File: config.mk
export PLATFORM = asap7
export DESIGN_NAME = aes_round_sched
export DESIGN_NICKNAME = d
export VERILOG_FILES = /design/src/rtl/aes_pkg.sv /design/src/rtl/aes_round_cnt.sv /design/src/rtl/aes_round_sched.sv
export SDC_FILE = /design/constraint.sdc
export NUM_CORES = 1
export LEC_CHECK = 0
export BUFFER_PORTS_ARGS = -buffer_cell BUFx2_ASAP7_75t_R
export CAP_MARGIN = 10
export CORE_AREA = 0.5 0.5 30.8 31
export CORNER = WC
export DETAILED_ROUTE_END_ITERATION = 10
export DIE_AREA = 0 0 31.3 31.5
export GPL_TIMING_DRIVEN = 0
export PLACE_DENSITY_LB_ADDON = 0.08
export RECOVER_POWER = 25
export SLEW_MARGIN = 20
export SYNTH_ARGS = -nofsm -noshare
export SYNTH_HDL_FRONTEND = slang
export SYNTH_SLANG_ARGS = --single-unit
File: constraint.sdc
# times in ps, capacitances in fF
create_clock -name clk -period 618 [get_ports clk]
set_input_delay 61.8 -clock clk [delete_from_list [all_inputs] [get_ports clk]]
set_output_delay 61.8 -clock clk [all_outputs]
set_load 2 [all_outputs]
File: src/rtl/aes_pkg.sv
// Shared definitions for the AES-128 round scheduler: default round count,
// round-index width, FSM state encoding and the 128-bit block type.
package aes_pkg;

    localparam int NR_DEF = 10;
    localparam int RW_DEF = 4;

    typedef enum logic [1:0] {
        ST_IDLE  = 2'd0,
        ST_ROUND = 2'd1,
        ST_DONE  = 2'd2
    } state_t;

    typedef logic [127:0] block_t;

endpackage

File: src/rtl/aes_round_cnt.sv
// Round counter for the AES scheduler. Loads 1 when a block is accepted,
// steps once per round, saturates at NR and raises a registered terminal
// flag while the count equals NR. Clear returns the counter to 0.
module aes_round_cnt
    import aes_pkg::*;
#(
    parameter int NR = NR_DEF,
    parameter int RW = RW_DEF
) (
    input  logic          clk,
    input  logic          rst,
    input  logic          clr,
    input  logic          load,
    input  logic          inc,
    output logic [RW-1:0] count,
    output logic          last
);

    // Count and terminal flag advance together so last never lags count.
    always_ff @(posedge clk) begin
        if (rst || clr) begin
            count <= '0;
            last  <= 1'b0;
        end else if (load) begin
            count <= RW'(1);
            last  <= (NR == 1);
        end else if (inc && !last) begin
            count <= count + RW'(1);
            last  <= ((count + RW'(1)) == RW'(NR));
        end
    end

endmodule

File: src/rtl/aes_round_sched.sv
// Iterative AES-128 round scheduler. Holds the cipher state and the previous
// round key, feeds them to an external combinational round datapath and
// writes back its result once per clock until NR rounds are done.
// Optional feature: define AES_SCHED_ABORT_EN to add the abort input, which
// cancels an in-flight block without producing a result.
module aes_round_sched
    import aes_pkg::*;
#(
    parameter int NR = NR_DEF,
    parameter int RW = RW_DEF
) (
    input  logic          clk,
    input  logic          rst,
`ifdef AES_SCHED_ABORT_EN
    input  logic          abort,
`endif
    input  logic          in_valid,
    output logic          in_ready,
    input  logic [127:0]  plain_text,
    input  logic [127:0]  key,
    output logic          out_valid,
    input  logic          out_ready,
    output logic [127:0]  cipher_text,
    output logic [127:0]  dp_state_in,
    output logic [127:0]  dp_key_in,
    output logic [RW-1:0] dp_round,
    output logic          dp_final,
    input  logic [127:0]  dp_state_out,
    input  logic [127:0]  dp_key_out,
    output logic          busy
);

    state_t state;
    block_t state_reg;
    block_t key_reg;
    logic   accept;
    logic   abort_hit;
    logic   cnt_clr;
    logic   cnt_inc;
    logic   round_last;

    // Handshake and counter control derived from the current state.
    // NOTE: every signal written here gets a value on every path, so no latch is inferred.
    always_comb begin
        accept  = in_valid && in_ready;
`ifdef AES_SCHED_ABORT_EN
        abort_hit = abort && (state != ST_IDLE);
`else
        abort_hit = 1'b0;
`endif
        cnt_inc = (state == ST_ROUND);
        cnt_clr = ((state == ST_ROUND) && round_last) || abort_hit;
    end

    aes_round_cnt #(
        .NR (NR),
        .RW (RW)
    ) u_round_cnt (
        .clk   (clk),
        .rst   (rst),
        .clr   (cnt_clr),
        .load  (accept),
        .inc   (cnt_inc),
        .count (dp_round),
        .last  (round_last)
    );

    // Main FSM: state, datapath registers and all handshake outputs.
    // NOTE: non-blocking assignments so every register sees pre-edge values.
    always_ff @(posedge clk) begin
        if (rst || abort_hit) begin
            state       <= ST_IDLE;
            state_reg   <= '0;
            key_reg     <= '0;
            in_ready    <= 1'b1;
            out_valid   <= 1'b0;
            busy        <= 1'b0;
            cipher_text <= '0;
        end else begin
            case (state)
                ST_IDLE: begin
                    if (accept) begin
                        state_reg <= plain_text ^ key;
                        key_reg   <= key;
                        state     <= ST_ROUND;
                        in_ready  <= 1'b0;
                        busy      <= 1'b1;
                    end
                end
                ST_ROUND: begin
                    state_reg <= dp_state_out;
                    key_reg   <= dp_key_out;
                    if (round_last) begin
                        state       <= ST_DONE;
                        out_valid   <= 1'b1;
                        cipher_text <= dp_state_out;
                    end
                end
                ST_DONE: begin
                    if (out_ready) begin
                        state       <= ST_IDLE;
                        out_valid   <= 1'b0;
                        cipher_text <= '0;
                        in_ready    <= 1'b1;
                        busy        <= 1'b0;
                    end
                end
                default: begin
                    state    <= ST_IDLE;
                    in_ready <= 1'b1;
                    busy     <= 1'b0;
                end
            endcase
        end
    end

    assign dp_state_in = state_reg;
    assign dp_key_in   = key_reg;
    assign dp_final    = round_last;

endmodule

==> summary.md, run 1 <==
| Metric | Value |
|---|---|
| Number of placement rows | 112 |
| CP max-delay cell | DFFHQNx1 |
| Final GP Congestion | 0.608 |
| Via density per instance | 7.10 |
| Kind of cell adding the most delay to the critical path | buffers and inverters |
| TritonCTS buffer count | 26 |
| CP Buf/Inv Count | 5 |
| Type of the worst min-delay path | in2reg |
| Leakage power | 5750 nW |
| WL final | 12.0 mm |
| Die area | 986 sq um |
| Syn Std Cell Area | 319 sq um |
| Clock transition at the register clock pins on the worst setup and hold paths after CTS | 24 ps |
| Mapped Cells | 2592 |
| Fraction of M2 tracks used by global routing | 0.304 |
| DR WL/cell | 2.84 um |
| Depth of the critical timing path with buffers and inverters included | 8 |
| Top post-synthesis cells by area | DFFHQNx1 (36%), AO21x1 (11%), AOI21x1 (9.4%) |
| Post-route standard cell area excluding fillers | 433 sq um |
| Portion of total power attributed to the clock network | 0.300 |
| Count of boundary I/O pins | 908 |
| Post-detailed-placement cell area | 393 sq um |
| Insertion delay of the later-clocked pin in the worst-skew pair | 143 ps |
| Most numerous cell on the critical path | BUFx2 |
| Max transition margin | 0.593 |
| Netlist cell types | 29 |
| Synth-to-layout area growth | 35.8% |
| Final ANT Viol Nets | 0 |
| Cell with the most instances after synthesis | DFFHQNx1 |
| Register-to-Register Path Depth | 8 |
| Net switching power of the design | 0.000501 W |
| Violation count after the first detailed-routing iteration | 468 |
| Proportion of layout cells with a drive suffix above 1 | 0.501 |
| Aggregate negative setup slack | 0 ps |
| Tmin final | 525 ps |
| Global-route wire length before repair | 16.8 mm |
| Overall routing resource usage | 0.140 |
| DRC | 0 |
| Int Power | 0.00123 W |
| Worst voltage drop across the vdd grid | 0.00207 V |
| CTS tree | done |
| Die height | 31.5 um |
| WHS Endpoint | dp_state_in[113] |
| Arrival time at the worst endpoint | 641 ps |
| Pre-CTS setup slack | 151 ps |
| Crit end category | flop |
| Cells on Worst Hold Path | 5 |
| Final Hold Fails | 0 |
| GRT M4 Usage | 0.0604 |
| # H-tree levels | 1 |
| Fill cell total of the finished layout | 5149 |
| Leading area contributor after synthesis | DFFHQNx1 |
| FFs w/ async S/R, synth | 0 |
| Top FF cell, synth | DFFHQNx1 |
| Starting Density | 0.349 |
| Root buffer cell | BUFx8 |
| Overflow left after global routing | 0 |
| Number of clock sinks seen by CTS | 394 |
| Power per standard cell area | 4010 mW/mm^2 |
| Number of port buffers | 906 |
| HP Start | plain_text[113] |
| Die span in x | 31.3 um |
| Proportion of synthesized chip area in sequential cells | 0.360 |
| Router iterations before antenna repair | 7 |
| Minimum setup slack in the final design | 93.0 ps |
| Synthesized area divided by synthesized cell count | 0.123 sq um |
| Setup skew after layout | 17.5 ps |
| Setup repair after global routing missed its margin | no |
| Syn_nets | 3108 |
| Critical Path RT | 734 ps |
| Fraction of power spent switching nets | 0.288 |
| # diodes | 0 |
| Achievable frequency | 1900 MHz |
| Warnings from Yosys | 1 |
| Startpoint class of the critical path | flop |
| Hold_buf cts | 393 |
| Detailed-route via count | 29900 |
| R2r endpoint | dp_state_in[107] |
| Count of buffers added by post-CTS timing repair for setup | 0 |
| Post-CTS Resized | 0 |
| Clock Path Buffers | 3 |
| Highest net fanout along the worst path | 10 |
| Worst Path Class, Setup | reg2reg |
| Half-perimeter wire length after placement | 9.52 mm |
| Routing layer with the top usage in global route | M2 |
| Actual slew at the worst max-slew pin | 130 ps |
| Post-synthesis register bit count | 394 |
| Outcome | finished clean |
| Origin of the critical flop-to-flop path | state[1] |
| Core area | 914 sq um |
| Final Cycle Share | 0.849 |
| Number of max-cap violations | 0 |
| Final count of pins violating max slew | 0 |
| Pin count of the biggest net entering global routing | 22 |
| Power share of the combinational group | 0.309 |
| Cell breakdown of the critical path | BUFx4f > AND4x1 > BUFx3 > BUFx2 > AOI22x1 > BUFx2 > AOI21x1 > BUFx2 |
| Reg2Reg Setup Slack | 93 ps |
| Nets@finish | 4435 |
| CP Launch Point | state[1] |
| Final number of setup-violating endpoints | 0 |
| Most numerous cell types in the synthesized netlist | DFFHQNx1 (394), INVx1 (393), AO21x1 (390), AOI21x1 (256), BUFx2 (201) |
| Total power after layout | 0.00174 W |
| Highest cell delay on the worst timing path | 107 ps |
| Area share of the largest cell type after synthesis | 0.360 |
| M3 Track Usage GR | 0.285 |
| Number of global-route vias before repair | 28400 |
| Flop pwr share | 0.391 |
## tightest hold or removal path, cell delays in order
cell	delay, ps
BUFx2	20
XOR2x2	40
AOI22x1	14
BUFx2	26
AOI21x1	12
## per-layer routing
metal | up-vias | share of wire | wire (um)
M4 | 602 | 0.12 | 1460
M6 | 0 | 0.000083 | 1
M1 | 11100 | - | -
M3 | 2204 | 0.47 | 5600
M2 | 16000 | 0.37 | 4400
M5 | 8 | 0.044 | 530
M7 | - | 0 | 0
## power by group through the flow
stage,registers (W),clock network [W],logic (W)
finish,0.000679,0.000520,0.000537
global route,0.000681,0.000541,0.000559
CTS,0.000679,0.000524,0.000537
detailed placement,0.000698,0,0.000490
global placement,0.000698,0,0.000488
floorplan,0.000696,0,0.000327
## cells in the final DEF, fill, tap and decap left out, drive strengths merged
cell type / count
AND2: 5
AND3: 135
AND4: 1
AND5: 1
AO21: 391
AO32: 1
AOI21: 256
AOI22: 128
BUF: 1695
DFFHQN: 394
INV: 404
NAND2: 131
NOR2: 2
NOR3: 1
OA21: 5
OA211: 128
OAI21: 1
OR3: 129
OR5: 1
XNOR2: 2
XOR2: 128
## metrics by stage
| step | util | cells | hold WS, ps |
|---|---|---|---|
| 6_report | 0.474 | 4220 | 10.2 |
| 5_1_grt | 0.474 | 4220 | 3.88 |
| 3_5_place_dp | 0.430 | 3779 | 95.4 |
| 2_1_floorplan | - | 2592 | 72.9 |
| 3_3_place_gp | 0.430 | 3779 | 95.9 |
| 4_1_cts | 0.474 | 4220 | 0.725 |
## cell families after synthesis
family	Yosys count	synth area share
flops	394	0.360
simple gates	406	0.112
xor+xnor	130	0.0654
buf+inv	752	0.154
compound gates	910	0.309
## worst max-delay path by stage
stage | to | slack [ps]
after floorplan | dp_state_in[100] | 244
after global placement | dp_state_in[17] | 152
after detailed placement | dp_state_in[17] | 151
after CTS | dp_state_in[107] | 93
after global routing | dp_state_in[107] | 70
final | dp_state_in[107] | 93
## cell type report
class | count | area (sq um) | share of cell area
sequential | 394 | 115 | 0.265
clock inverter | 8 | 0.729 | 0.00168
inverter | 396 | 17.4 | 0.0401
buffer | 356 | 31.6 | 0.0729
multi-input combinational | 1446 | 155 | 0.358
timing repair buffer | 1299 | 94.7 | 0.219
clock buffer | 40 | 10.7 | 0.0246
tap | 281 | 8.19 | 0.0189
Power figures use the tool's default switching activity.
==> run 2: changes to the inputs <==
--- a/config.mk
+++ b/config.mk
@@ -5,6 +5,7 @@
 export SDC_FILE = /design/constraint.sdc
 export NUM_CORES = 1
 export LEC_CHECK = 0
+export ABC_AREA = 1
 export BUFFER_PORTS_ARGS = -buffer_cell BUFx2_ASAP7_75t_R
 export CAP_MARGIN = 10
 export CORE_AREA = 0.5 0.5 30.8 31
==> constraint.sdc (replaced) <==
# times in ps, capacitances in fF
create_clock -name clk -period 498 [get_ports clk]
set_input_delay 49.8 -clock clk [delete_from_list [all_inputs] [get_ports clk]]
set_output_delay 49.8 -clock clk [all_outputs]
set_load 2 [all_outputs]
==> run 2 against run 1 <==
Register-to-register slack got worse by 74 ps. Die area stayed put. Fmax rose by 9.7%. Non-clock buffer count increased by 672.
==> summary.md, run 2 <==
| Metric | Value |
|---|---|
| Nets@finish | 5118 |
| Leading area contributor after synthesis | DFFHQNx1 |
| Synthesized area divided by synthesized cell count | 0.131 sq um |
| Register-to-Register Path Depth | 9 |
| Proportion of layout cells with a drive suffix above 1 | 0.572 |
| Crit end category | flop |
| Warnings from Yosys | 1 |
| Number of max-cap violations | 0 |
| Via density per instance | 6.35 |
| Arrival time at the worst endpoint | 584 ps |
| Critical Path RT | 604 ps |
| R2r endpoint | dp_key_in[36] |
| Die area | 986 sq um |
| Power per standard cell area | 4560 mW/mm^2 |
| Die height | 31.5 um |
| Number of clock sinks seen by CTS | 394 |
| Startpoint class of the critical path | flop |
| Area share of the largest cell type after synthesis | 0.360 |
| Most frequent cells in the layout | BUFx2 (2302), AOI21x1 (522), INVx1 (399) |
| Die span in x | 31.3 um |
| Minimum hold slack | 5.63 ps |
| Setup repair after global routing missed its margin | no |
| Pin count of the biggest net entering global routing | 21 |
| Total power after layout | 0.00226 W |
| CP Launch Point | state[0] |
| Actual slew at the worst max-slew pin | 137 ps |
| Core area | 914 sq um |
| Half-perimeter wire length after placement | 8.77 mm |
| Global-route wire length before repair | 15.9 mm |
| Outcome | finished clean |
| # diodes | 0 |
| Multi-input gate area | 173 sq um |
| Tmin final | 479 ps |
| DR WL/cell | 2.37 um |
| Violation count after the first detailed-routing iteration | 342 |
| Starting Density | 0.349 |
| Number of port buffers | 906 |
| Number of global-route vias before repair | 28300 |
| Synth-to-layout area growth | 55.3% |
| # H-tree levels | 1 |
| Final GP Congestion | 0.592 |
| Worst voltage drop across the vdd grid | 0.00287 V |
| Overall routing resource usage | 0.131 |
| Overflow left after global routing | 0 |
| Reg2Reg Setup Slack | 19 ps |
| Achievable frequency | 2090 MHz |
| TritonCTS buffer count | 26 |
| Netlist cell types | 21 |
| WL final | 11.6 mm |
| Highest net fanout along the worst path | 10 |
| Most numerous cell types in the synthesized netlist | AOI21x1 (522), INVx1 (399), DFFHQNx1 (394), NAND2x1 (262), BUFx2 (158) |
| Clock Path Buffers | 3 |
| Leakage power | 5990 nW |
| Detailed-route via count | 31200 |
| Setup skew after layout | 16.4 ps |
| Critical path destination | dp_key_in[36] |
| Final ANT Viol Nets | 0 |
| Count of boundary I/O pins | 908 |
| Insertion delay of the later-clocked pin in the worst-skew pair | 141 ps |
| FFs w/ async S/R, synth | 0 |
| Router iterations before antenna repair | 4 |
| Number of placement rows | 112 |
| Final Hold Fails | 0 |
| Clock transition at the register clock pins on the worst setup and hold paths after CTS | 23 ps |
| Mapped Cells | 2431 |
| Top FF cell, synth | DFFHQNx1 |
| Cell with the most instances after synthesis | AOI21x1 |
| CTS tree | done |
| DRC | 0 |
| Root buffer cell | BUFx8 |
| Top post-synthesis cells by area | DFFHQNx1 (36%), AOI21x1 (19%), NAND2x1 (7.2%) |
| Most frequent standard cell in the layout excluding fill and tap cells | BUFx2 |
| Final count of pins violating max slew | 0 |
| Final Cycle Share | 0.961 |
| Worst Path Class, Setup | reg2reg |
| Syn_nets | 2947 |
| Origin of the critical flop-to-flop path | state[0] |
| Sequential cell area | 115 sq um |
| Post-synthesis register bit count | 394 |
| Proportion of synthesized chip area in sequential cells | 0.360 |
| Fill cell total of the finished layout | 4756 |
| Type of the worst min-delay path | in2reg |
| Final number of setup-violating endpoints | 0 |
| Syn Std Cell Area | 319 sq um |
| Max transition margin | 0.572 |
-- run 2: cell types whose count changed after synthesis, moves of 128 or more --
cell	change
AO21x1	-387
OR3x1	-128
NAND2x1	+131
AOI21x1	+266
AND3x1	-134
OA211x2	-128
NAND3x1	+130
OAI21x1	+132
-- run 2: final cells by class --
type / count / area share
Timing Repair Buffer: 2143 / 0.315
Multi-Input combinational cell: 1452 / 0.349
Tap cell: 281 / 0.0165
Clock buffer: 43 / 0.0233
Buffer: 184 / 0.0280
Inverter: 401 / 0.0355
Clock inverter: 5 / 0.000795
Sequential cell: 394 / 0.232
-- run 2: layer usage --
metal,up-vias,global-route usage,routed length [um]
M3,1980,0.274,5670
M1,12100,-,-
M6,0,0,0
M2,16500,0.284,4180
M4,572,0.0450,1220
M7,-,0,0
M5,0,0.0335,532
-- run 2: worst max-delay path: stages (launching register included) --
cell and delay (ps):
DFFHQNx1 74, BUFx3 44, INVx1 29, NAND2x1 34, BUFx3 68, BUFx2 70
AND2x2 44, AOI21x1 16, BUFx2 38, AOI21x1 18
-- run 2: cells by family (layout without fill, tap and decap cells) --
kind of cell / after synthesis / after routing / synth area share
AO/OA/AOI/OAI: 789 / 789 / 0.300
XOR/XNOR: 130 / 130 / 0.0654
buffers and inverters: 585 / 2776 / 0.0983
flip-flops: 394 / 394 / 0.360
AND/OR/NAND/NOR: 533 / 533 / 0.176
-- run 2: per-stage QoR --
step | cell area (sq um) | cells | utilization | TNS, ps | setup WS [ps]
CTS | 459 | 4400 | 0.502 | 0 | 0.102
global route | 495 | 4903 | 0.542 | 0 | 0.252
detailed placement | 393 | 3618 | 0.430 | -293 | -12.9
finish | 495 | 4903 | 0.542 | 0 | 19.4
floorplan | 319 | 2431 | - | 0 | 97.2
global placement | 393 | 3618 | 0.430 | -391 | -16.2
-- run 2: how the worst min path moves through the flow --
stage                                 start  cells after the start               end  slack (ps)
after floorplan             dp_state_out[0]                      2    dp_state_in[0]          60
after detailed placement     dp_key_out[74]                      3     dp_key_in[74]          90
final                               key[10]                      5   dp_state_in[10]           6
after CTS                    dp_key_out[30]                      3     dp_key_in[30]         -52
after global placement       dp_key_out[72]                      3     dp_key_in[72]          90
after global routing      dp_state_out[113]                      5  cipher_text[113]        -0.3
-- run 2: repair_timing --
| action | in CTS | in global routing |
|---|---|---|
| resized for setup | 2 | 2 |
| endpoints found under the setup margin | 100 | 246 |
| gates cloned | 0 | 0 |
| setup buffers | 0 | 2 |
| hold endpoints to repair | 392 | 239 |
| hold buffers | 734 | 501 |
-- run 2: power breakdown --
| group | switching, W | internal (W) |
|---|---|---|
| clock network | 0.000282 | 0.000386 |
| logic | 0.000391 | 0.000356 |
| registers | 0.0000147 | 0.000821 |
| total | 0.000688 | 0.00156 |
==> run 3: changes to the inputs <==
--- a/config.mk
+++ b/config.mk
@@ -8,12 +8,11 @@
 export ABC_AREA = 1
 export BUFFER_PORTS_ARGS = -buffer_cell BUFx2_ASAP7_75t_R
 export CAP_MARGIN = 10
-export CORE_AREA = 0.5 0.5 30.8 31
+export CORE_AREA = 1 1 30.4 30.6
 export CORNER = WC
 export DETAILED_ROUTE_END_ITERATION = 10
-export DIE_AREA = 0 0 31.3 31.5
+export DIE_AREA = 0 0 31.4 31.6
 export GPL_TIMING_DRIVEN = 0
-export PLACE_DENSITY_LB_ADDON = 0.08
 export RECOVER_POWER = 25
 export SLEW_MARGIN = 20
 export SYNTH_ARGS = -nofsm -noshare
==> run 3 against run 2 <==
Utilization increased by 2.8 points. Clock power decreased by 4.2%. Design area decreased by 0.73%. First-iteration DRC count increased by 13%. Wire length increased by 3.7%. Non-clock buffer count decreased by 41. Combinational power increased by 2%. Sequential share of layout area increased by 0.17 points. Power decreased by 0.68%. Critical path type unchanged. Largest power group unchanged.
==> summary.md, run 3 (synthesized netlist as in run 2, its figures left out) <==
| Metric | Value |
|---|---|
| Tmin final | 478 ps |
| Number of global-route vias before repair | 27100 |
| Fill cell total of the finished layout | 4562 |
| Worst voltage drop across the vdd grid | 0.00267 V |
| Proportion of layout cells with a drive suffix above 1 | 0.567 |
| Half-perimeter wire length after placement | 9.03 mm |
| Type of the worst min-delay path | in2reg |
| DR WL/cell | 2.48 um |
| Via density per instance | 6.40 |
| Global-route wire length before repair | 16.3 mm |
| Final number of setup-violating endpoints | 0 |
| Achievable frequency | 2090 MHz |
| # H-tree levels | 1 |
| End-of-flow core utilization | 0.570 |
| Crit end category | flop |
| Setup skew after layout | 14.9 ps |
| Insertion delay of the later-clocked pin in the worst-skew pair | 140 ps |
| Overall routing resource usage | 0.134 |
| Router iterations before antenna repair | 4 |
| Max transition margin | 0.344 |
| Most frequent standard cell in the layout excluding fill and tap cells | BUFx2 |
| Minimum hold slack | 6.17 ps |
| Post-route standard cell area excluding fillers | 492 sq um |
| Worst Path Class, Setup | reg2reg |
| Number of max-cap violations | 0 |
| Power per standard cell area | 4560 mW/mm^2 |
| TritonCTS buffer count | 26 |
| Overflow left after global routing | 0 |
| Highest net fanout along the worst path | 10 |
| WL final | 12.0 mm |
| Final ANT Viol Nets | 0 |
| Arrival time at the worst endpoint | 593 ps |
| Final GP Congestion | 0.606 |
| Die span in x | 31.4 um |
| Number of port buffers | 906 |
| Violation count after the first detailed-routing iteration | 386 |
| Clock Path Buffers | 3 |
| Kind of cell adding the most delay to the critical path | buffers and inverters |
| Core area | 863 sq um |
| Nets@finish | 5077 |
| CP Buf/Inv Count | 4 |
| Critical Path RT | 613 ps |
| Actual slew at the worst max-slew pin | 210 ps |
| Highest cell delay on the worst timing path | 90 ps |
| Synth-to-layout area growth | 54.2% |
| Clock transition at the register clock pins on the worst setup and hold paths after CTS | 24 ps |
| M4 routed WL | 1.38 mm |
| DRC | 0 |
| Setup repair after global routing missed its margin | no |
| Final count of pins violating max slew | 0 |
| Wire length on M3 | 5.78 mm |
| Die height | 31.6 um |
| Detailed-route via count | 31000 |
| Post-detailed-placement cell area | 393 sq um |
| Pin count of the biggest net entering global routing | 21 |
| Final Cycle Share | 0.960 |
| Root buffer cell | BUFx8 |
| Outcome | finished clean |
| Final Hold Fails | 0 |
| Wire length the detailed router placed on M2 | 4.13 mm |
| CTS tree | done |
| Cell breakdown of the critical path | INVx2 > NAND2x2 > AOI21x1 > BUFx2 > BUFx2 > OAI21x1 > AOI21x1 > BUFx2 |
| Count of boundary I/O pins | 908 |
| Starting Density | 0.370 |
| Most frequent cells in the layout | BUFx2 (2247), AOI21x1 (522), INVx1 (399) |
| Number of placement rows | 109 |
| CP max-delay cell | DFFHQNx1 |
| Number of clock sinks seen by CTS | 394 |
| Most numerous cell on the critical path | BUFx2 |
| # diodes | 0 |
| Die area | 992 sq um |
| Leakage power | 5990 nW |
| Startpoint class of the critical path | flop |
==> run 3: cell types whose count changed in the layout (fill, tap and decap cells not counted), sizes merged <==
cell  previous run  this run
BUF           2370      2326
==> run 3: path summary, 6_finish.rpt <==
check,cells after the start,start,slack (ps),endpoint
max,8,in_ready,20,dp_key_in[115]
min,5,key[115],6,dp_state_in[115]
max reg2reg,8,in_ready,20,dp_key_in[115]
min reg2reg,1,u_round_cnt.last,92,u_round_cnt.last
==> run 3: power breakdown <==
part	switching, W	internal (W)	leakage (nW)	total (W)
logic	0.000398	0.000362	4690	0.000765
clock network	0.000278	0.000362	238	0.000640
registers	0.0000146	0.000822	1060	0.000837
==> run 3: cell type report <==
cell class | instances | area, sq um | area share
clock buffers | 40 | 10.8 | 0.0220
repair buffers | 2103 | 153 | 0.312
multi-input cells | 1452 | 173 | 0.351
clock inverters | 5 | 0.365 | 0.000741
plain buffers | 183 | 14.1 | 0.0287
inverters | 401 | 17.6 | 0.0357
flip-flops and latches | 394 | 115 | 0.234
well taps | 273 | 7.96 | 0.0162
==> run 3: tightest hold or removal path, cell delays in order <==
cell	delay, ps
BUFx2	21
XOR2x2	39
BUFx2	27
AOI22x1	17
AOI21x1	14
==> run 3: metrics by stage <==
stage / total power (W) / setup TNS (ps) / cells / worst slack (ps)
floorplan: 0.00124 / 0 / 2431 / 97.2
global placement: 0.00145 / -29.3 / 3610 / -7.03
detailed placement: 0.00145 / -52.8 / 3610 / -7.82
CTS: 0.00218 / 0 / 4388 / 5.19
global route: 0.00230 / 0 / 4851 / 0.532
finish: 0.00224 / 0 / 4851 / 20.1
==> run 3: repair_timing <==
| action | in CTS | in global routing |
|---|---|---|
| hold buffers | 732 | 464 |
| setup endpoints to repair | 96 | 92 |
| gates resized for setup | 5 | 18 |
| setup buffers | 1 | 0 |
| endpoints found under the hold margin | 392 | 203 |
==> run 3: layer usage <==
metal / vias to the layer above / GRT usage
M4: 639 / 0.0572
M3: 2043 / 0.272
M1: 12000 / -
M7: - / 0
M6: 0 / 0
M5: 2 / 0.0437
M2: 16300 / 0.283
